$ cat config.mk
export PLATFORM = ihp-sg13g2
export DESIGN_NAME = permutation_network_pipe
export DESIGN_NICKNAME = d
export VERILOG_FILES = /design/src/rtl/perm_pkg.sv /design/src/rtl/perm_arb_block.sv /design/src/rtl/permutation_network_pipe.sv
export SDC_FILE = /design/constraint.sdc
export NUM_CORES = 1
export LEC_CHECK = 0
export BUFFER_PORTS_ARGS = -buffer_cell sg13g2_buf_4
export CELL_PAD_IN_SITES_DETAIL_PLACEMENT = 1
export CELL_PAD_IN_SITES_GLOBAL_PLACEMENT = 2
export CORE_ASPECT_RATIO = 1.2
export CORE_MARGIN = 20
export CORE_UTILIZATION = 40
export CTS_CLUSTER_SIZE = 5
export DETAILED_ROUTE_END_ITERATION = 10
export GPL_ROUTABILITY_DRIVEN = 0
export PLACE_DENSITY_LB_ADDON = 0.1
export SYNTH_ARGS = -nofsm -noshare
export SYNTH_HDL_FRONTEND = slang
export SYNTH_SLANG_ARGS = --single-unit
$ cat constraint.sdc
create_clock -name clk -period 5.7 [get_ports clk]
set_input_delay 0.57 -clock clk [delete_from_list [all_inputs] [get_ports clk]]
set_output_delay 0.57 -clock clk [all_outputs]
set_load 0.1 [all_outputs]
$ cat src/rtl/perm_pkg.sv
// perm_pkg: shared types, widths and steering helpers for the MinBD
// four-port permutation network. Flit field widths live here so that
// every block agrees on the flit_t layout.
package perm_pkg;

   localparam int FLIT_W    = 64;   // payload width, carried untouched
   localparam int AGE_W     = 8;    // larger age = older flit
   localparam int ID_W      = 4;    // source node id width
   localparam int NUM_PORTS = 4;

   // Router ports, also used as indices into per-port arrays.
   typedef enum logic [1:0] {
      PORT_N = 2'd0,
      PORT_E = 2'd1,
      PORT_S = 2'd2,
      PORT_W = 2'd3
   } port_e;

   // Steering rule applied by an arbitration block after picking a winner.
   typedef enum logic [1:0] {
      STEER = 2'd0,   // stage 1: out0 -> block X (ports 0/2), out1 -> block Y (ports 1/3)
      P02   = 2'd1,   // stage 2: out0 -> port 0, out1 -> port 2
      P13   = 2'd2    // stage 2: out0 -> port 1, out1 -> port 3
   } arb_mode_e;

   typedef struct packed {
      logic              vld;
      logic [3:0]        ppv;
      logic [AGE_W-1:0]  age;
      logic [ID_W-1:0]   src;
      logic [FLIT_W-1:0] payload;
   } flit_t;

   // True when the flit can only make progress through ports 1/3,
   // i.e. it should be sent towards the lower (Y) stage-2 block.
   function automatic logic ppv_prefers_lo(input logic [3:0] ppv);
      return (ppv[1] | ppv[3]) & ~ppv[0] & ~ppv[2];
   endfunction

   // True when the winner of a block should take that block's out1.
   function automatic logic winner_takes_out1(input arb_mode_e mode,
                                              input logic [3:0] ppv);
      logic r;
      r = 1'b0;
      case (mode)
         STEER:   r = ppv_prefers_lo(ppv);
         P02:     r = ppv[2] & ~ppv[0];
         P13:     r = ppv[3] & ~ppv[1];
         default: r = 1'b0;
      endcase
      return r;
   endfunction

endpackage

$ cat src/rtl/perm_arb_block.sv
// perm_arb_block: 2x2 arbitration cell. Ranks its two inputs
// (golden > older > round-robin), then places the winner on out0 or out1
// according to MODE; the loser always takes the other output, so both
// input flits always leave the cell.
module perm_arb_block
   import perm_pkg::*;
#(
   parameter arb_mode_e MODE = STEER
) (
   input  logic            clk,
   input  logic            rst_n,
   input  logic [ID_W-1:0] golden_id_i,
   input  flit_t           up_i,
   input  flit_t           lo_i,
   output flit_t           out0_o,
   output flit_t           out1_o
);

   logic  rr_q, rr_d;
   logic  up_gold, lo_gold;
   logic  up_wins;
   logic  rr_used;
   logic  win_to_out1;
   flit_t winner, loser;

   // Winner selection and steering; rr only advances when it broke a tie.
   always_comb begin
      up_wins     = 1'b1;
      rr_used     = 1'b0;
      up_gold     = (up_i.src == golden_id_i);
      lo_gold     = (lo_i.src == golden_id_i);
      if (up_i.vld && lo_i.vld) begin
         if (up_gold != lo_gold) begin
            up_wins = up_gold;
         end else if (up_i.age != lo_i.age) begin
            up_wins = (up_i.age > lo_i.age);
         end else begin
            rr_used = 1'b1;
            up_wins = ~rr_q;
         end
      end else begin
         // A lone valid flit wins; with nothing valid the choice is moot.
         up_wins = up_i.vld | ~lo_i.vld;
      end
      winner      = up_wins ? up_i : lo_i;
      loser       = up_wins ? lo_i : up_i;
      win_to_out1 = winner_takes_out1(MODE, winner.ppv);
      out0_o      = win_to_out1 ? loser  : winner;
      out1_o      = win_to_out1 ? winner : loser;
      rr_d        = rr_q ^ rr_used;
   end

   // Round-robin tie-break bit.
   always_ff @(posedge clk or negedge rst_n) begin
      if (!rst_n) begin
         rr_q <= 1'b0;
      end else begin
         rr_q <= rr_d;
      end
   end

endmodule

$ cat src/rtl/permutation_network_pipe.sv
// permutation_network_pipe: two-stage, four-port pipelined permutation
// network for the MinBD deflection router. Stage 1 (blocks A, B) pairs
// N/E and S/W and steers towards the correct stage-2 half; stage 2
// (blocks X, Y) assigns final ports. Every valid input flit leaves on
// exactly one output two edges after it is sampled; nothing is dropped.
// Optional feature macro: PERM_STATS_EN adds per-port deflection counters
// (stat_clr / stat_defl_cnt). Flit field widths are set in perm_pkg.
module permutation_network_pipe
   import perm_pkg::*;
#(
   parameter int NUM_NODES     = 16,
   parameter int GOLDEN_PERIOD = 256
) (
   input  logic                        clk,
   input  logic                        rst_n,
   input  logic [NUM_PORTS-1:0]        in_vld,
   input  logic [NUM_PORTS*FLIT_W-1:0] in_flit,
   input  logic [NUM_PORTS*4-1:0]      in_ppv,
   input  logic [NUM_PORTS*AGE_W-1:0]  in_age,
   input  logic [NUM_PORTS*ID_W-1:0]   in_src,
   output logic [NUM_PORTS-1:0]        out_vld,
   output logic [NUM_PORTS*FLIT_W-1:0] out_flit,
   output logic [NUM_PORTS*4-1:0]      out_ppv,
   output logic [NUM_PORTS-1:0]        out_defl,
   output logic [ID_W-1:0]             golden_id
`ifdef PERM_STATS_EN
   ,
   input  logic                        stat_clr,
   output logic [NUM_PORTS*16-1:0]     stat_defl_cnt
`endif
);

   localparam int EPOCH_W = (GOLDEN_PERIOD > 1) ? $clog2(GOLDEN_PERIOD) : 1;
   localparam logic [EPOCH_W-1:0] EPOCH_LAST  = EPOCH_W'(GOLDEN_PERIOD - 1);
   localparam logic [ID_W-1:0]    GOLDEN_LAST = ID_W'(NUM_NODES - 1);

   // Stage-1 register slots.
   localparam int S1_A_UP = 0;
   localparam int S1_A_LO = 1;
   localparam int S1_B_UP = 2;
   localparam int S1_B_LO = 3;

   genvar gi;

   // ---------------------------------------------------------------
   // Golden epoch
   // ---------------------------------------------------------------
   logic [EPOCH_W-1:0] epoch_q, epoch_d;
   logic [ID_W-1:0]    golden_q, golden_d;

   // Epoch counter wraps at GOLDEN_PERIOD-1 and advances golden_id on that edge.
   always_comb begin
      epoch_d  = epoch_q + EPOCH_W'(1);
      golden_d = golden_q;
      if (epoch_q == EPOCH_LAST) begin
         epoch_d  = '0;
         golden_d = (golden_q == GOLDEN_LAST) ? '0 : golden_q + ID_W'(1);
      end
   end

   // Golden epoch state.
   always_ff @(posedge clk or negedge rst_n) begin
      if (!rst_n) begin
         epoch_q  <= '0;
         golden_q <= '0;
      end else begin
         epoch_q  <= epoch_d;
         golden_q <= golden_d;
      end
   end

   assign golden_id = golden_q;

   // ---------------------------------------------------------------
   // Stage 1: blocks A (N,E) and B (S,W)
   // ---------------------------------------------------------------
   flit_t in_f [NUM_PORTS];
   flit_t s1_d [NUM_PORTS];
   flit_t s1_q [NUM_PORTS];

   for (gi = 0; gi < NUM_PORTS; gi++) begin : g_in
      assign in_f[gi] = {in_vld[gi],
                         in_ppv[gi*4 +: 4],
                         in_age[gi*AGE_W +: AGE_W],
                         in_src[gi*ID_W +: ID_W],
                         in_flit[gi*FLIT_W +: FLIT_W]};
   end

   perm_arb_block #(.MODE(STEER)) u_blk_a (
      .clk         (clk),
      .rst_n       (rst_n),
      .golden_id_i (golden_q),
      .up_i        (in_f[PORT_N]),
      .lo_i        (in_f[PORT_E]),
      .out0_o      (s1_d[S1_A_UP]),
      .out1_o      (s1_d[S1_A_LO])
   );

   perm_arb_block #(.MODE(STEER)) u_blk_b (
      .clk         (clk),
      .rst_n       (rst_n),
      .golden_id_i (golden_q),
      .up_i        (in_f[PORT_S]),
      .lo_i        (in_f[PORT_W]),
      .out0_o      (s1_d[S1_B_UP]),
      .out1_o      (s1_d[S1_B_LO])
   );

   // Stage-1 pipe register; reset empties the pipe.
   always_ff @(posedge clk or negedge rst_n) begin
      if (!rst_n) begin
         for (int i = 0; i < NUM_PORTS; i++) begin
            s1_q[i] <= '0;
         end
      end else begin
         for (int i = 0; i < NUM_PORTS; i++) begin
            s1_q[i] <= s1_d[i];
         end
      end
   end

   // ---------------------------------------------------------------
   // Stage 2: block X (ports 0/2) and Y (ports 1/3)
   // ---------------------------------------------------------------
   flit_t s2_d [NUM_PORTS];

   perm_arb_block #(.MODE(P02)) u_blk_x (
      .clk         (clk),
      .rst_n       (rst_n),
      .golden_id_i (golden_q),
      .up_i        (s1_q[S1_A_UP]),
      .lo_i        (s1_q[S1_B_UP]),
      .out0_o      (s2_d[PORT_N]),
      .out1_o      (s2_d[PORT_S])
   );

   perm_arb_block #(.MODE(P13)) u_blk_y (
      .clk         (clk),
      .rst_n       (rst_n),
      .golden_id_i (golden_q),
      .up_i        (s1_q[S1_A_LO]),
      .lo_i        (s1_q[S1_B_LO]),
      .out0_o      (s2_d[PORT_E]),
      .out1_o      (s2_d[PORT_W])
   );

   logic [NUM_PORTS-1:0]        out_vld_d,  out_vld_q;
   logic [NUM_PORTS*4-1:0]      out_ppv_d,  out_ppv_q;
   logic [NUM_PORTS*FLIT_W-1:0] out_flit_d, out_flit_q;
   logic [NUM_PORTS-1:0]        out_defl_d, out_defl_q;
   logic [NUM_PORTS-1:0]        unused_s2_fields;

   // A flit is deflected when it lands on a port its ppv does not mark productive.
   for (gi = 0; gi < NUM_PORTS; gi++) begin : g_out
      assign out_vld_d[gi]                   = s2_d[gi].vld;
      assign out_ppv_d[gi*4 +: 4]            = s2_d[gi].ppv;
      assign out_flit_d[gi*FLIT_W +: FLIT_W] = s2_d[gi].payload;
      assign out_defl_d[gi]                  = s2_d[gi].vld & ~s2_d[gi].ppv[gi];
      // Age and source are consumed by arbitration only; they do not leave the network.
      assign unused_s2_fields[gi]            = ^{s2_d[gi].age, s2_d[gi].src};
   end

   // Stage-2 (output link) register.
   always_ff @(posedge clk or negedge rst_n) begin
      if (!rst_n) begin
         out_vld_q  <= '0;
         out_ppv_q  <= '0;
         out_flit_q <= '0;
         out_defl_q <= '0;
      end else begin
         out_vld_q  <= out_vld_d;
         out_ppv_q  <= out_ppv_d;
         out_flit_q <= out_flit_d;
         out_defl_q <= out_defl_d;
      end
   end

   assign out_vld  = out_vld_q;
   assign out_ppv  = out_ppv_q;
   assign out_flit = out_flit_q;
   assign out_defl = out_defl_q;

`ifdef PERM_STATS_EN
   // ---------------------------------------------------------------
   // Per-port saturating deflection counters
   // ---------------------------------------------------------------
   for (gi = 0; gi < NUM_PORTS; gi++) begin : g_stat
      logic [15:0] cnt_q, cnt_d;

      // Clear beats a same-cycle increment; the count sticks at all-ones.
      always_comb begin
         cnt_d = cnt_q;
         if (stat_clr) begin
            cnt_d = '0;
         end else if (out_defl_d[gi] && (cnt_q != 16'hFFFF)) begin
            cnt_d = cnt_q + 16'd1;
         end
      end

      // Counter state.
      always_ff @(posedge clk or negedge rst_n) begin
         if (!rst_n) begin
            cnt_q <= '0;
         end else begin
            cnt_q <= cnt_d;
         end
      end

      assign stat_defl_cnt[gi*16 +: 16] = cnt_q;
   end
`endif

endmodule

$ cat ihp-sg13g2_excerpts/config.mk
# From ihp-sg13g2/config.mk (excerpt)
# A value set with ?= is a default, which the design's own settings replace.
export DONT_USE_CELLS += \
sg13g2_lgcp_1 \
sg13g2_sighold \
sg13g2_slgcp_1 \
sg13g2_dfrbp_2
export CORE_MARGIN ?= 17.5
export PLACE_DENSITY ?= 0.65
export MIN_ROUTING_LAYER    ?= Metal2
export MAX_ROUTING_LAYER    ?= Metal5
$ cat ihp-sg13g2_excerpts/tech.lef
# From ihp-sg13g2/lef/sg13g2_tech.lef (excerpt)
LAYER Metal1
  TYPE ROUTING ;
  DIRECTION HORIZONTAL ;
  PITCH 0.42 ;
  WIDTH 0.16 ;
END Metal1
LAYER Metal2
  TYPE ROUTING ;
  DIRECTION VERTICAL ;
  PITCH 0.48 ;
  WIDTH 0.20 ;
END Metal2
LAYER Metal3
  TYPE ROUTING ;
  DIRECTION HORIZONTAL ;
  PITCH 0.42 ;
  WIDTH 0.20 ;
END Metal3
LAYER Metal4
  TYPE ROUTING ;
  DIRECTION VERTICAL ;
  PITCH 0.48 ;
  WIDTH 0.20 ;
END Metal4
LAYER Metal5
  TYPE ROUTING ;
  DIRECTION HORIZONTAL ;
  PITCH 0.42 ;
  WIDTH 0.20 ;
END Metal5
# From ihp-sg13g2/lef/sg13g2_stdcell.lef (excerpt)
SITE CoreSite
  CLASS CORE ;
  SIZE 0.48 BY 3.78 ;
END CoreSite
$ cat ihp-sg13g2_excerpts/setRC.tcl
# From ihp-sg13g2/setRC.tcl (excerpt)
# Resistance in kohm and capacitance in pF, per um of wire. Final timing uses extracted values instead.
set_layer_rc -layer Metal2 -resistance 2.53519E-03 -capacitance 1.69121E-04
set_layer_rc -layer Metal3 -resistance 1.54329E-03 -capacitance 1.82832E-04
set_layer_rc -layer Metal4 -resistance 6.31424E-04 -capacitance 1.66454E-04
set_layer_rc -layer Metal5 -resistance 6.84051E-04 -capacitance 8.57431E-05
set_wire_rc -signal -resistance 2.07259E-03 -capacitance 1.73072E-04
set_wire_rc -clock -resistance 2.48603E-03 -capacitance 1.44812E-04
$ cat ihp-sg13g2_excerpts/cells.lib
/* Excerpt of the cell library that the flow read, with its values unchanged. Cells: for some kinds
   of gate, the type with the most total area after synthesis of run 1. It also covers part of the
   worst setup path after synthesis of run 1. Delay tables are given for some arcs of that path, cut
   to the rows and columns near its slews and loads. Where several tables fit an arc's edges, the
   slowest sets its delay; tables that set no delay on this path are left out. Further tables are
   examples, with their first few index points only. Everything else is left out. */
/* ihp-sg13g2/lib/sg13g2_stdcell_typ_1p20V_25C.lib */
library (sg13g2_stdcell_typ_1p20V_25C) {
  delay_model : table_lookup;
  capacitive_load_unit (1,pf);
  leakage_power_unit : "1pW";
  time_unit : "1ns";
  voltage_unit : "1V";
  nom_temperature : 25;
  nom_voltage : 1.2;
  operating_conditions (sg13g2_stdcell_typ_1p20V_25C) {
    process : 1;
    temperature : 25;
    voltage : 1.2;
  }
  lu_table_template (TIMING_DELAY_7x7ds1) {
    variable_1 : input_net_transition;
    variable_2 : total_output_net_capacitance;
  }
  power_lut_template (passive_POWER_7x1ds1) {
    variable_1 : input_transition_time;
  }
  cell (sg13g2_a21o_1) {
    area : 12.7008;
    pin (X) {
      direction : "output";
      function : "((A1*A2)+B1)";
      timing () {
        related_pin : "A1";
        timing_sense : positive_unate;
        timing_type : combinational;
        when : "!B1";
        cell_fall (TIMING_DELAY_7x7ds1) {
          index_1 ("0.0186, 0.0966, 0.174");
          index_2 ("0.001, 0.0234");
          values ( \
            "0.0920313, 0.15567", \
            "0.121914, 0.18623", \
            "0.142003, 0.208081" \
          );
        }
      }
    }
    pin (A1) {
      direction : "input";
      capacitance : 0.00271758;
      rise_capacitance : 0.00270998;
      fall_capacitance : 0.00272519;
    }
    pin (A2) {
      direction : "input";
      capacitance : 0.00280734;
      rise_capacitance : 0.00285139;
      fall_capacitance : 0.00276328;
    }
    pin (B1) {
      direction : "input";
      capacitance : 0.00263163;
      rise_capacitance : 0.00269596;
      fall_capacitance : 0.00256731;
    }
  }
  cell (sg13g2_buf_2) {
    area : 9.072;
    pin (X) {
      direction : "output";
      function : "A";
      timing () {
        related_pin : "A";
        timing_sense : positive_unate;
        timing_type : combinational;
        cell_fall (TIMING_DELAY_7x7ds1) {
          index_1 ("0.0186, 0.0966");
          index_2 ("0.001, 0.0468");
          values ( \
            "0.0610477, 0.122568", \
            "0.0973287, 0.160149" \
          );
        }
      }
    }
    pin (A) {
      direction : "input";
      capacitance : 0.00261926;
      rise_capacitance : 0.002663;
      fall_capacitance : 0.00257552;
    }
  }
  cell (sg13g2_buf_8) {
    area : 23.5872;
    cell_leakage_power : 692.69;
    pin (X) {
      direction : "output";
      function : "A";
    }
    pin (A) {
      direction : "input";
      capacitance : 0.00856578;
      rise_capacitance : 0.00870885;
      fall_capacitance : 0.00842272;
    }
  }
  cell (sg13g2_dfrbpq_1) {
    area : 48.9888;
    cell_leakage_power : 510.516;
    pin (Q) {
      direction : "output";
      function : "IQ";
      timing () {
        related_pin : "CLK";
        timing_sense : non_unate;
        timing_type : rising_edge;
        cell_rise (TIMING_DELAY_7x7ds1) {
          index_1 ("0.0186, 0.0966");
          index_2 ("0.0648, 0.108, 0.18");
          values ( \
            "0.336742, 0.456284, 0.655461", \
            "0.374646, 0.494267, 0.693571" \
          );
        }
      }
    }
    pin (CLK) {
      direction : "input";
      capacitance : 0.00276968;
      rise_capacitance : 0.00296935;
      fall_capacitance : 0.00253673;
      internal_power () {
        rise_power (passive_POWER_7x1ds1) {
          index_1 ("0.0186, 0.0966, 0.174");
          values ( \
            "0.0110468, 0.0106605, 0.0106869" \
          );
        }
      }
    }
    pin (D) {
      direction : "input";
      capacitance : 0.00141962;
      rise_capacitance : 0.00140953;
      fall_capacitance : 0.00142972;
    }
    pin (RESET_B) {
      direction : "input";
      capacitance : 0.00508666;
      rise_capacitance : 0.00509659;
      fall_capacitance : 0.00507838;
    }
    ff (IQ,IQN) {
      clear : "RESET_B'";
      clocked_on : "CLK";
      next_state : "D";
    }
  }
  cell (sg13g2_mux2_1) {
    area : 18.144;
    cell_leakage_power : 246.339;
    pin (X) {
      direction : "output";
      function : "(!S*A0)+(S*A1)";
    }
    pin (A0) {
      direction : "input";
      capacitance : 0.00278055;
      rise_capacitance : 0.00282301;
      fall_capacitance : 0.00273808;
    }
    pin (A1) {
      direction : "input";
      capacitance : 0.00288461;
      rise_capacitance : 0.0029269;
      fall_capacitance : 0.00284232;
    }
    pin (S) {
      direction : "input";
      capacitance : 0.00505031;
      rise_capacitance : 0.00509659;
      fall_capacitance : 0.00500403;
    }
  }
  cell (sg13g2_nand2_2) {
    area : 10.8864;
    pin (Y) {
      direction : "output";
      function : "!(A*B)";
      timing () {
        related_pin : "A";
        timing_sense : negative_unate;
        timing_type : combinational;
        cell_rise (TIMING_DELAY_7x7ds1) {
          index_1 ("0.0186, 0.0966, 0.174");
          index_2 ("0.001, 0.0468");
          values ( \
            "0.0204448, 0.0866931", \
            "0.0389719, 0.129352", \
            "0.0479238, 0.162963" \
          );
        }
      }
    }
    pin (A) {
      direction : "input";
      capacitance : 0.00559162;
      rise_capacitance : 0.00568422;
      fall_capacitance : 0.00549903;
    }
    pin (B) {
      direction : "input";
      capacitance : 0.00571313;
      rise_capacitance : 0.00595231;
      fall_capacitance : 0.00547395;
    }
  }
  cell (sg13g2_o21ai_1) {
    area : 9.072;
    pin (Y) {
      direction : "output";
      function : "!((A1+A2)*B1)";
      timing () {
        related_pin : "A1";
        timing_sense : negative_unate;
        timing_type : combinational;
        cell_fall (TIMING_DELAY_7x7ds1) {
          index_1 ("0.0186, 0.0966, 0.174");
          index_2 ("0.001, 0.0234");
          values ( \
            "0.0463427, 0.141384", \
            "0.0732122, 0.176555", \
            "0.089886, 0.206298" \
          );
        }
      }
    }
    pin (A1) {
      direction : "input";
      capacitance : 0.00337155;
      rise_capacitance : 0.00346418;
      fall_capacitance : 0.00327892;
    }
    pin (A2) {
      direction : "input";
      capacitance : 0.0033406;
      rise_capacitance : 0.00352754;
      fall_capacitance : 0.00315366;
    }
    pin (B1) {
      direction : "input";
      capacitance : 0.00320963;
      rise_capacitance : 0.00329962;
      fall_capacitance : 0.00311964;
    }
  }
  cell (sg13g2_xnor2_1) {
    area : 14.5152;
    cell_leakage_power : 194.767;
    pin (Y) {
      direction : "output";
      function : "!(A^B)";
      timing () {
        related_pin : "A";
        timing_sense : positive_unate;
        timing_type : combinational;
        when : "B";
        cell_rise (TIMING_DELAY_7x7ds1) {
          index_1 ("0.0186, 0.0966");
          index_2 ("0.001, 0.0234");
          values ( \
            "0.0729248, 0.140903", \
            "0.10391, 0.172873" \
          );
        }
      }
    }
    pin (A) {
      direction : "input";
      capacitance : 0.00562179;
      rise_capacitance : 0.00565498;
      fall_capacitance : 0.0055886;
    }
    pin (B) {
      direction : "input";
      capacitance : 0.00508831;
      rise_capacitance : 0.00510961;
      fall_capacitance : 0.00506701;
    }
  }
}
[Word-level counts from Yosys, hierarchy flattened]
Index checks and enable logic that the tools add are counted.
Cells by class
  add/sub/neg operators: 2
  multiply operators: 0
  div/mod/pow operators: 0
  $lt $le $gt $ge: 4
  equal/unequal tests: 18
  shifts and indexed selects: 0
  multiplexer cells: 42
  bitwise gates (word level): 38
  reductions and logical operators: 4
Operator list (count)
  81-bit two-way mux: 16
  4-bit == test: 8
  8-bit > comparator: 4
  8-bit inequality test: 4
  1-bit two-way mux: 24
  1-bit NOT: 18
  1-bit bitwise AND: 10
  8-bit by 1-bit adder with 8-bit output, second input constant: 1
  8-bit == test, second input constant: 1
  8-bit two-way mux: 1
  1-bit bitwise OR: 6
  4-bit by 1-bit adder with 4-bit output, second input constant: 1
  4-bit == test, second input constant: 1
  1-bit logical AND: 4
  4-bit two-way mux: 1
  1-bit inequality test: 4
  1-bit bitwise XOR: 4
Word-level totals
  bits in registers: 620
  bits in latches: 0
  bits in writable memories: 0
  memory bits (read-only): 0
  bits of input ports: 326
  output and inout port bits: 284
  word-level logic and storage cells: 138
  memories: 0

[Logic depth before layout (Yosys ltp)]
Gate-level depths: netlist of run 1.
  depth in word-level cells: 10
  depth in mapped cells: 15
  mapped depth without buffers: 8

[Hierarchy]
A second synthesis of run 1 with hierarchy kept.
Unflattened totals
  cell total of the unflattened synthesis: 1752
  area, all modules: 48277.3 µm²
Modules (own cells, without submodules)
  permutation_network_pipe: times used 1, cells each 647, area each 30523.7 µm², seq. area each 30177.1 µm²
  perm_arb_block (u_blk_a ...): times used 2, cells each 282, area each 4633.9 µm², seq. area each 49.0 µm²
  perm_arb_block (u_blk_y): times used 1, cells each 271, area each 4249.3 µm², seq. area each 49.0 µm²
  perm_arb_block (u_blk_x): times used 1, cells each 270, area each 4236.6 µm², seq. area each 49.0 µm²

[Least setup slack after synthesis of run 1]
OpenSTA, ideal clock, no wires.
  path kind: register to register
  from: reg golden_q[1], in the netlist golden_id[1]
  to: reg out_flit_q[100], in the netlist out_flit[100]
  library setup time: 0.122 ns
  data arrival time: 2.041 ns
  data required time: 5.578 ns
  slack: 3.538 ns
  stages on the path, launching flop included: 15
  buffers on the path: 6
  period minus slack after synthesis: 2.162 ns
  path through: dfrbpq_1 buf_8 xnor2_1 nand4_1 a21o_1 buf_2 or4_1 o21ai_1 o21ai_1 buf_2 nand2_2 buf_16 buf_16 buf_16 mux2_1
On the way
  word-level cells in the longest chain between the ends: 8
  elaborated cells between the ends (all ways): 10
  classes of those cells: 3 x eq/ne; 5 x mux; 2 x bitwise
RTL lines
  start: declaration: RTL line permutation_network_pipe.sv:49  | logic [ID_W-1:0] golden_q, golden_d;
  start signal: assignment: RTL line permutation_network_pipe.sv:68  | golden_q <= golden_d;
  4-bit == test, on equally long branches: RTL line perm_arb_block.sv:30, perm_arb_block.sv:31
  1-bit inequality test: RTL line perm_arb_block.sv:33  | if (up_gold != lo_gold) begin
  1-bit two-way mux (*): RTL line perm_arb_block.sv:33
  1-bit two-way mux (*): RTL line perm_arb_block.sv:32  | if (up_i.vld && lo_i.vld) begin
  81-bit two-way mux: RTL line perm_arb_block.sv:45  | winner = up_wins ? up_i : lo_i;
  1-bit NOT: RTL line perm_pkg.sv:48  | P13: r = ppv[3] & ~ppv[1];
  1-bit bitwise AND: RTL line perm_pkg.sv:48
  81-bit two-way mux (*): RTL line perm_arb_block.sv:48  | out0_o = win_to_out1 ? loser : winner;
  via out_flit_d[100]: RTL line permutation_network_pipe.sv:149  | logic [NUM_PORTS*FLIT_W-1:0] out_flit_d, out_flit_q;
  end signal: assignment: RTL line permutation_network_pipe.sv:173  | out_flit_q <= out_flit_d;
  end: declaration: RTL line permutation_network_pipe.sv:149
The timed path passes the listed nets; every way through them passes the cells marked *.
A chain may end at the register's enable or synchronous reset.

[Use of the excerpt's cells after synthesis of run 1]
Instances and area
  dfrbpq_1: count 620, area 30373.1 µm²
  mux2_1: count 573, area 10396.5 µm²
  buf_8: count 54, area 1273.7 µm²
  xnor2_1: count 34, area 493.5 µm²
  o21ai_1: count 42, area 381.0 µm²
  a21o_1: count 12, area 152.4 µm²
  buf_2: count 10, area 90.7 µm²
  nand2_2: count 2, area 21.8 µm²
  types not in the excerpt (23): count 375, area 3882.4 µm²
  total: count 1722, area 47065.2 µm²

[Worst setup path after synthesis of run 1, arc by arc]
OpenSTA, ideal clock, no wires.
Start of the path
  path kind: register to register
  launch clock arrival: 0.0000 ns
Arc by arc
  dfrbpq_1: arc CLK to Q, transitions rise to rise, input slew 0.0000 ns, fanout 3, load 0.1145 pF, cell delay 0.4653 ns
  buf_8: arc A to X, transitions rise to rise, input slew 0.4685 ns, fanout 10, load 0.0520 pF, cell delay 0.1989 ns
  xnor2_1: arc A to Y, transitions rise to rise, input slew 0.0564 ns, fanout 1, load 0.0031 pF, cell delay 0.0944 ns
  nand4_1: arc B to Y, transitions rise to fall, input slew 0.0592 ns, fanout 2, load 0.0060 pF, cell delay 0.1252 ns
  a21o_1: arc A1 to X, transitions fall to fall, input slew 0.1076 ns, fanout 1, load 0.0026 pF, cell delay 0.1293 ns
  buf_2: arc A to X, transitions fall to fall, input slew 0.0266 ns, fanout 4, load 0.0112 pF, cell delay 0.0785 ns
  or4_1: arc A to X, transitions fall to fall, input slew 0.0307 ns, fanout 2, load 0.0060 pF, cell delay 0.2098 ns
  o21ai_1: arc A2 to Y, transitions fall to rise, input slew 0.0517 ns, fanout 2, load 0.0065 pF, cell delay 0.1102 ns
  o21ai_1: arc A1 to Y, transitions rise to fall, input slew 0.1036 ns, fanout 1, load 0.0026 pF, cell delay 0.0821 ns
  buf_2: arc A to X, transitions fall to fall, input slew 0.0456 ns, fanout 5, load 0.0169 pF, cell delay 0.0951 ns
  nand2_2: arc A to Y, transitions fall to rise, input slew 0.0394 ns, fanout 1, load 0.0173 pF, cell delay 0.0513 ns
  buf_16: arc A to X, transitions rise to rise, input slew 0.0579 ns, fanout 7, load 0.0696 pF, cell delay 0.0886 ns
  buf_16: arc A to X, transitions rise to rise, input slew 0.0328 ns, fanout 9, load 0.1315 pF, cell delay 0.0887 ns
  buf_16: arc A to X, transitions rise to rise, input slew 0.0467 ns, fanout 10, load 0.0510 pF, cell delay 0.0795 ns
  mux2_1: arc S to X, transitions rise to fall, input slew 0.0278 ns, fanout 1, load 0.0014 pF, cell delay 0.1438 ns
End of the path
  data arrival time: 2.0407 ns
  data required time: 5.5783 ns
  slack: 3.5376 ns

==> impl_metrics.env, run 1 <==
export IMPL_synthTopCellsByArea="dfrbpq_1, mux2_1, buf_8"
export IMPL_num_nets_final=2902
export IMPL_power_density_nw_per_um2=257
export IMPL_cp_start_kind="register"
export IMPL_synth_area_sq_um=47100
export IMPL_postSynthCellCount=1722
export IMPL_cts_root_buf="buf_16"
export IMPL_grt_max_degree=17
export IMPL_rsz0062_at_grt="no"
export IMPL_synth_commonest_cells="dfrbpq_1, mux2_1, buf_8, inv_1, o21ai_1"
export IMPL_hold_depth=1
export IMPL_worstSetupPathType="reg2reg"
export IMPL_power_total_uw=16200
export IMPL_drt_vias_per_instance=6.01
export IMPL_cts_tree="built"
export IMPL_synth_most_common_cell="dfrbpq_1"
export IMPL_drv_cap=0
export IMPL_fanout_violations=1
export IMPL_path_max_fanout=8
export IMPL_synth_nets=2048
export IMPL_path_clk_slew_ns=0.02
export IMPL_coreArea_sq_um=116000
export IMPL_first_pass_iters=4
export IMPL_synth_ff_type="dfrbpq_1"
export IMPL_die_h_microns=416
export IMPL_tightest_slew_ns=0.539
export IMPL_clkLatencyLatePin_ns=0.39
export IMPL_yosysTopAreaCell="dfrbpq_1"
export IMPL_antenna_cells=0
export IMPL_critPathCaptureType="register"
export IMPL_grt_pass1_wl_microns=155000
export IMPL_max_vdd_ir_drop_v=0.00533
export IMPL_setup_viol=0
export IMPL_fin_hold_ws_ns=0.277
export IMPL_violations="max-fanout violations"
export IMPL_drc=0
export IMPL_globalRoute_totalOverflow=0
export IMPL_avgRoutedWirePerCell_microns=42.5
export IMPL_postCtsSetupRepairBufs=0
export IMPL_cts_hold_buf=0
export IMPL_area_growth_pct=34.0
export IMPL_fin_crit_ns=3.36
export IMPL_cts_resized=0
export IMPL_seq_area_frac_synth=0.645
export IMPL_antenna_found_initial=0
export IMPL_wl_microns=110000
export IMPL_synth_top_area_frac=0.645
export IMPL_hold_viol=0
export IMPL_cts_buffer_depth=4
export IMPL_cp_arrival_ns=3.62
export IMPL_slew_headroom=0.785
export IMPL_die_w_microns=353
export IMPL_outcome="complete, but fails checks"
export IMPL_first_global_vias=17338
export IMPL_cts_sink_count=620
export IMPL_instances_no_fill=2578
export IMPL_skew_ns=0.00998
export IMPL_rows=98
export IMPL_tap_cells=0
export IMPL_start_util=0.406
export IMPL_hold_class="reg2reg"
export IMPL_vias=15498
export IMPL_port_buffers=609
export IMPL_fmax_mhz=298
export IMPL_dp_cells=2401
export IMPL_cts_max_level=5
export IMPL_ant_nets=0
export IMPL_place_hpwl_microns=89200
export IMPL_slew_viol_final=0
export IMPL_fin_crit_sh=0.589
export IMPL_fillers=6417
export IMPL_initialDrtViolationCount=626
export IMPL_drive_gt1_frac=0.309
export IMPL_die_area_sq_um=147000
export IMPL_grt_use_total=0.0961
export IMPL_p_leak_uw=3.76
export IMPL_synth_cell_type_count=31
export IMPL_register_area_sq_um=30400
export IMPL_cts_buffers=173
export IMPL_multi_input_area_sq_um=14200
export IMPL_critPathRequiredTime_ns=5.96
export IMPL_setup_tns_ns=0
export IMPL_ios=610
export IMPL_syn_area_per_cell_sq_um=27.3
export IMPL_yosys_warnings=1
export IMPL_rr_worst_depth=13
export IMPL_ys_ff_latch=620
cells in the final DEF, fill, tap and decap left out, drive strengths merged:
| cell | n |
|---|---|
| a21o | 12 |
| inv | 44 |
| mux2 | 573 |
| xor2 | 30 |
| o21ai | 42 |
| a221oi | 10 |
| nand4 | 13 |
| and3 | 3 |
| xnor2 | 34 |
| buf | 978 |
| nor4 | 14 |
| nand3b | 3 |
| or3 | 1 |
| nor2b | 16 |
| nand2b | 28 |
| nand2 | 32 |
| nand3 | 25 |
| nor3 | 7 |
| dfrbpq | 620 |
| a22oi | 10 |
| or2 | 4 |
| nor2 | 30 |
| a21oi | 38 |
| and2 | 8 |
| or4 | 3 |
worst max-delay path: stages, from the launching register on:
cell	delay, ns
dfrbpq_1	0.24
buf_1	0.25
xnor2_1	0.15
nand4_1	0.26
and2_1	0.15
nand3b_1	0.11
o21ai_1	0.44
nand2b_1	0.20
nand2_1	0.38
buf_1	0.26
buf_1	0.19
buf_1	0.19
buf_1	0.22
mux2_1	0.18
final cells by class:
class                   instances  area share
multi-input cells             936       0.225
repair buffers                801       0.162
clock buffers                 177       0.127
inverters                      44     0.00380
flip-flops and latches        620       0.482
final timing paths:
check	end	slack, ns	from
min reg2reg	epoch_q[0]$_DFF_PN0_	0.28	epoch_q[0]$_DFF_PN0_
min in group asynchronous	out_flit[100]$_DFF_PN0_	0.39	rst_n
max	s1_q[133]$_DFF_PN0_	2.34	golden_id[1]$_DFFE_PN0P_
min	epoch_q[0]$_DFF_PN0_	0.28	epoch_q[0]$_DFF_PN0_
max reg2reg	s1_q[133]$_DFF_PN0_	2.34	golden_id[1]$_DFFE_PN0P_
max in group asynchronous	out_flit[213]$_DFF_PN0_	3.71	rst_n
cell families (layout without fill, tap and decap cells):
group / Yosys count / count (layout) / synth area share
flip-flops: 620 / 620 / 0.645
XOR/XNOR: 64 / 64 / 0.0197
multiplexers: 573 / 573 / 0.221
AND/OR/NAND/NOR: 187 / 187 / 0.0367
buffers and inverters: 166 / 1022 / 0.0533
AO/OA/AOI/OAI: 112 / 112 / 0.0240
metal layers:
metal | wire length (microns) | track usage | vias to the layer above
Metal4 | 506 | 0 | 0
Metal2 | 55200 | 0.219 | 7162
Metal1 | - | - | 8251
Metal5 | 0 | 0 | -
Metal3 | 53800 | 0.170 | 85
where the power goes:
part / internal [uW] / switching [uW]
clock network: 4500 / 1650
registers: 6630 / 208
logic: 1100 / 2120
sequential cells by signal (all words and copies together) (netlist names):
signal        flops
epoch_q           8
golden_id         4
out_defl          4
out_flit        256
out_ppv          16
out_vld           4
s1_q            324
u_blk_a.rr_q      1
u_blk_b.rr_q      1
u_blk_x.rr_q      1
u_blk_y.rr_q      1
through the flow:
step / utilization / instance area [sq um] / setup slack, ns
detailed placement: 0.475 / 55000 / 2.14
CTS: 0.544 / 63100 / 2.23
global route: 0.544 / 63100 / 1.99
floorplan: - / 47100 / 3.54
finish: 0.544 / 63100 / 2.34
global placement: 0.475 / 55000 / 2.22
Note: power is estimated with default switching activity, not from simulation.
==> inputs of run 2 (changes only) <==
--- a/config.mk
+++ b/config.mk
@@ -10,7 +10,7 @@
 export CELL_PAD_IN_SITES_GLOBAL_PLACEMENT = 2
 export CORE_ASPECT_RATIO = 1.2
 export CORE_MARGIN = 20
-export CORE_UTILIZATION = 40
+export CORE_UTILIZATION = 36
 export CTS_CLUSTER_SIZE = 5
 export DETAILED_ROUTE_END_ITERATION = 10
 export GPL_ROUTABILITY_DRIVEN = 0
==> constraint.sdc (replaced) <==
create_clock -name clk -period 2.75 [get_ports clk]
set_input_delay 0.275 -clock clk [delete_from_list [all_inputs] [get_ports clk]]
set_output_delay 0.275 -clock clk [all_outputs]
set_load 0.1 [all_outputs]
==> run 2 against run 1 <==
The run still ends with max-fanout violations unresolved. Final area grew 6.6%. Setup slack worse by 2.1 ns. Sequential power increased by 110%. Register-to-register slack got worse by 2.1 ns. Core utilization shrank 2.5 points. Non-clock buffer count is 261 higher. Sequential share of layout area shrank 3.0 points. Cell count grew 10%. Critical path depth is 1 lower. Maximum frequency up 31%. Critical endpoint is now s1_q[257]$_DFF_PN0_. Largest cell class unchanged. Largest power group unchanged.
==> impl_metrics.env, run 2 (synthesis results as in run 1) <==
export IMPL_cts_sink_count=620
export IMPL_initialDrtViolationCount=727
export IMPL_cts_buffers=173
export IMPL_slew_viol_final=0
export IMPL_die_area_sq_um=161000
export IMPL_skew_ns=0.0169
export IMPL_drive_gt1_frac=0.296
export IMPL_largest_reg_flops=324
export IMPL_slowest_delay_ns=0.39
export IMPL_tightest_slew_ns=0.445
export IMPL_grt_use_total=0.0891
export IMPL_switching_share=0.246
export IMPL_drt_vias_per_instance=5.86
export IMPL_violations="max-fanout violations"
export IMPL_outcome="complete, but fails checks"
export IMPL_multi_input_area_sq_um=14200
export IMPL_register_area_sq_um=30400
export IMPL_ios=610
export IMPL_setup_viol=0
export IMPL_hold_end="s1_q[76]$_DFF_PN0_"
export IMPL_max_vdd_ir_drop_v=0.00653
export IMPL_cpLargestDelayFamily="buffers and inverters"
export IMPL_setup_ws_ns=0.192
export IMPL_first_global_vias=17185
export IMPL_path_max_fanout=7
export IMPL_slew_headroom=0.822
export IMPL_tap_cells=0
export IMPL_grt_pass1_wl_microns=156000
export IMPL_path_cells="buf_1 -> xor2_1 -> nor4_2 -> a21o_1 -> a21oi_1 -> o21ai_1 -> nand2_2 -> mux2_1 -> buf_8 -> buf_1 -> mux2_1 -> dlygate4sd3_1"
export IMPL_cp_slowest_cell="dlygate4sd3_1"
export IMPL_clkLatencyLatePin_ns=0.40
export IMPL_layout_common_cells="dfrbpq_1, buf_4, mux2_1, dlygate4sd3_1, buf_1"
export IMPL_p_leak_uw=4.41
export IMPL_startpoint="golden_id[2]$_DFFE_PN0P_"
export IMPL_fin_hold_ws_ns=0.0780
export IMPL_final_common_cell="dfrbpq_1"
export IMPL_p_int_uw=25600
export IMPL_power_share_combinational=0.206
export IMPL_power_density_nw_per_um2=505
export IMPL_die_w_microns=370
export IMPL_critPathRequiredTime_ns=3.02
export IMPL_area_growth_pct=42.8
export IMPL_fin_crit_ns=2.56
export IMPL_hold_viol=0
export IMPL_cts_resized=0
export IMPL_ff2ff_setup_slack_ns=0.19
export IMPL_cp_start_kind="register"
export IMPL_top_register="s1_q"
export IMPL_hold_depth=3
export IMPL_globalRoute_totalOverflow=0
export IMPL_num_nets_final=3163
export IMPL_port_buffers=609
export IMPL_fanout_violations=1
export IMPL_wl_microns=115000
export IMPL_fillers=7346
export IMPL_antenna_cells=0
export IMPL_cts_buffer_depth=4
export IMPL_critPathCaptureType="register"
export IMPL_avgRoutedWirePerCell_microns=40.6
export IMPL_setup_tns_ns=0
export IMPL_worstReg2RegEnd="s1_q[257]$_DFF_PN0_"
export IMPL_ant_nets=0
export IMPL_rows=104
export IMPL_hp_start="in_ppv[12]"
export IMPL_switching_power_uw=8350
export IMPL_worstSetupPathType="reg2reg"
export IMPL_coreArea_sq_um=130000
export IMPL_cts_max_level=5
export IMPL_place_ws_ns=0.267
export IMPL_cts_tree="built"
export IMPL_pwr_share_seq=0.418
export IMPL_path_clk_slew_ns=0.02
export IMPL_die_h_microns=436
export IMPL_drc=0
export IMPL_pwr_share_clk=0.376
export IMPL_vias=16632
export IMPL_cp_arrival_ns=2.82
export IMPL_critPathBufInv=4
export IMPL_fin_crit_sh=0.930
export IMPL_first_pass_iters=5
export IMPL_drv_cap=0
export IMPL_r2r_start="golden_id[2]$_DFFE_PN0P_"
export IMPL_post_route_util=0.519
export IMPL_fmax_mhz=391
export IMPL_grt_max_degree=17
export IMPL_rr_worst_depth=12
export IMPL_antenna_found_initial=0
export IMPL_cts_root_buf="buf_16"
export IMPL_place_hpwl_microns=92900
export IMPL_hold_class="in2reg"
export IMPL_start_util=0.363
## run 2: power by group through the flow
stage                     registers, uW  logic [uW]  clock network, uW
after floorplan                   17100        1940                  0
after global placement            14200        6780                  0
after detailed placement          14200        6820                  0
after CTS                         14200        6830              12900
after global routing              14300        7290              13300
final                             14200        7000              12800
## run 2: per-stage QoR
stage               std cells  power [uW]  area [sq um]
global placement         2438       21000         55500
detailed placement       2438       21100         55500
global route             2839       34900         67200
finish                   2839       33900         67200
CTS                      2619       33900         63600
floorplan                1722       19000         47100
## run 2: tightest hold or removal path: stages
cell	delay, ns
buf_4	0.07
nand3_1	0.04
o21ai_1	0.04
## run 2: metal layers
layer | share of wire | global-route usage | wire length, microns
Metal4 | 0.013 | 0.00125 | 1440
Metal3 | 0.40 | 0.132 | 46300
Metal5 | 0 | 0 | 0
Metal2 | 0.59 | 0.234 | 67500
## run 2: final cells by class
cell class	instances	area share
Timing Repair Buffer	1062	0.214
Sequential cell	620	0.452
Inverter	44	0.00356
Multi-Input combinational cell	936	0.211
Clock buffer	177	0.119
## run 2: timing repair
item | 4_1_cts | 5_1_grt
setup buffers | 0 | 0
endpoints found under the hold margin | 2 | 182
hold buffers | 4 | 220
## run 2: how the worst max path moves through the flow
stage	slack, ns	depth (start not counted)	endpoint
3_5_place_dp	0.27	12	s1_q[246]$_DFF_PN0_
3_3_place_gp	0.34	13	s1_q[167]$_DFF_PN0_
5_1_grt	-0.01	12	s1_q[257]$_DFF_PN0_
4_1_cts	0.25	12	s1_q[194]$_DFF_PN0_
6_report	0.19	12	s1_q[257]$_DFF_PN0_
2_1_floorplan	0.59	14	out_flit[100]$_DFF_PN0_
==> inputs of run 3 (changes only) <==
--- a/config.mk
+++ b/config.mk
@@ -17,4 +17,5 @@
 export PLACE_DENSITY_LB_ADDON = 0.1
 export SYNTH_ARGS = -nofsm -noshare
 export SYNTH_HDL_FRONTEND = slang
+export SYNTH_HIERARCHICAL = 1
 export SYNTH_SLANG_ARGS = --single-unit
==> run 3 against run 2 <==
The flow still finishes with violations (max-fanout violations). Non-clock buffer count up 49. Wire length hardly changed. Final area grew 2.1%. First-iteration DRC count is 1.4% lower. Via count is 2.0% higher. Synthesized cell count fell by 1.2%. Critical path depth fell by 1. Global-route usage grew 0.062 points. Cell count rose by 2.7%. Largest cell class unchanged.
==> impl_metrics.env, run 3 <==
export IMPL_cp_start_kind="register"
export IMPL_setup_viol=0
export IMPL_yosys_warnings=7
export IMPL_die_w_microns=371
export IMPL_final_common_cell="dfrbpq_1"
export IMPL_cts_sink_count=620
export IMPL_cts_root_buf="buf_16"
export IMPL_antenna_found_initial=0
export IMPL_drv_cap=0
export IMPL_register_area_sq_um=30400
export IMPL_ios=610
export IMPL_cts_buffer_depth=4
export IMPL_port_buffers=609
export IMPL_violations="max-fanout violations"
export IMPL_ff2ff_setup_slack_ns=0.20
export IMPL_slew_headroom=0.820
export IMPL_drt_vias_per_instance=5.82
export IMPL_cts_max_level=5
export IMPL_hp_start="in_flit[222]"
export IMPL_worstSetupPathType="reg2reg"
export IMPL_fillers=7328
export IMPL_hold_depth=2
export IMPL_path_max_fanout=8
export IMPL_clkLatencyLatePin_ns=0.41
export IMPL_drc=0
export IMPL_vias=16965
export IMPL_power_density_nw_per_um2=523
export IMPL_critPathBufInv=4
export IMPL_ant_nets=0
export IMPL_cts_tree="built"
export IMPL_max_vdd_ir_drop_v=0.0104
export IMPL_fmax_mhz=392
export IMPL_skew_ns=0.0404
export IMPL_hold_viol=0
export IMPL_antenna_cells=0
export IMPL_avgRoutedWirePerCell_microns=39.6
export IMPL_globalRoute_totalOverflow=0
export IMPL_instances_no_fill=2915
export IMPL_rows=104
export IMPL_cp_arrival_ns=2.84
export IMPL_critPathCaptureType="register"
export IMPL_grt_max_degree=17
export IMPL_coreArea_sq_um=130000
export IMPL_worstReg2RegEnd="s1_q[224]$_DFF_PN0_"
export IMPL_tightest_slew_ns=0.451
export IMPL_start_util=0.364
export IMPL_fanout_violations=1
export IMPL_fin_crit_sh=0.928
export IMPL_hold_end="s1_q[30]$_DFF_PN0_"
export IMPL_slew_viol_final=0
export IMPL_synth_nets=2028
export IMPL_drive_gt1_frac=0.302
export IMPL_critPathRequiredTime_ns=3.04
export IMPL_first_pass_iters=4
export IMPL_outcome="complete, but fails checks"
export IMPL_rr_worst_depth=11
export IMPL_r2r_start="golden_id[1]$_DFFE_PN0P_"
export IMPL_postSynthCellCount=1702
export IMPL_fin_crit_ns=2.55
export IMPL_rsz0062_at_grt="no"
export IMPL_syn_area_per_cell_sq_um=27.8
export IMPL_tap_cells=0
export IMPL_hold_class="in2reg"
export IMPL_die_area_sq_um=162000
export IMPL_initialDrtViolationCount=717
export IMPL_path_clk_slew_ns=0.02
export IMPL_cpLargestDelayFamily="buffers and inverters"
export IMPL_wl_microns=115000
export IMPL_grt_pass1_wl_microns=159000
export IMPL_path_cells="xor2_1 -> nor4_2 -> buf_2 -> or2_1 -> and4_2 -> a21oi_2 -> mux2_2 -> buf_1 -> buf_1 -> mux2_1 -> dlygate4sd3_1"
export IMPL_layout_common_cells="dfrbpq_1, buf_4, mux2_1, dlygate4sd3_1, buf_16"
export IMPL_top_register="s1_q"
export IMPL_grt_use_total=0.0897
export IMPL_multi_input_area_sq_um=14700
export IMPL_num_nets_final=3239
export IMPL_place_hpwl_microns=92800
export IMPL_p_leak_uw=4.36
export IMPL_setup_tns_ns=0
export IMPL_cts_buffers=173
export IMPL_largest_reg_flops=324
export IMPL_die_h_microns=437
export IMPL_slowest_delay_ns=0.37
export IMPL_dp_cells=2462
export IMPL_area_growth_pct=44.9
export IMPL_cts_resized=0
export IMPL_synth_area_sq_um=47400
export IMPL_first_global_vias=17905
export IMPL_cp_slowest_cell="dlygate4sd3_1"
export IMPL_cp_common_cell="buf_1"
==> run 3: layout make-up <==
type / instances / share of cell area
clock buffer: 177 / 0.117
inverter: 38 / 0.00301
multi-input combinational: 969 / 0.215
sequential: 620 / 0.443
timing repair buffer: 1111 / 0.223
==> run 3: timing repair <==
action / 4_1_cts / 5_1_grt
setup buffers: 0 / 12
endpoints found under the setup margin: 0 / 126
hold buffers: 134 / 130
hold endpoints to repair: 100 / 106
==> run 3: power breakdown <==
| part | switching [uW] | internal, uW | total (uW) |
|---|---|---|---|
| registers | 511 | 14000 | 14600 |
| logic | 5460 | 3120 | 8570 |
| clock network | 3410 | 9330 | 12700 |
==> run 3: through the flow <==
step	util	hold WS [ns]	worst slack [ns]	total power (uW)	area [sq um]
floorplan	-	0.254	0.642	20500	47400
global placement	0.432	0.273	0.228	22900	56100
detailed placement	0.432	0.273	0.141	22900	56100
CTS	0.510	0.00197	0.0933	35900	66300
global route	0.528	0.00232	0.00403	36900	68600
finish	0.528	0.0858	0.197	35900	68600
==> run 3: worst max-delay path by stage <==
stage,startpoint,to,slack (ns),cells after the start
final,golden_id[1]$_DFFE_PN0P_,s1_q[224]$_DFF_PN0_,0.20,11
after CTS,golden_id[3]$_DFFE_PN0P_,s1_q[201]$_DFF_PN0_,0.09,11
after global placement,golden_id[1]$_DFFE_PN0P_,out_flit[170]$_DFF_PN0_,0.23,10
after global routing,golden_id[3]$_DFFE_PN0P_,s1_q[2]$_DFF_PN0_,0.004,12
after detailed placement,golden_id[0]$_DFFE_PN0P_,out_flit[170]$_DFF_PN0_,0.14,10
after floorplan,golden_id[1]$_DFFE_PN0P_,s1_q[236]$_DFF_PN0_,0.64,10
==> run 3: routing by layer <==
metal	up-vias	GRT usage	wire, microns	share of wire
Metal4	0	0.000651	1100	0.0095
Metal2	7791	0.235	67100	0.58
Metal5	-	0	0	0
Metal3	165	0.134	47100	0.41
Metal1	9009	-	-	-
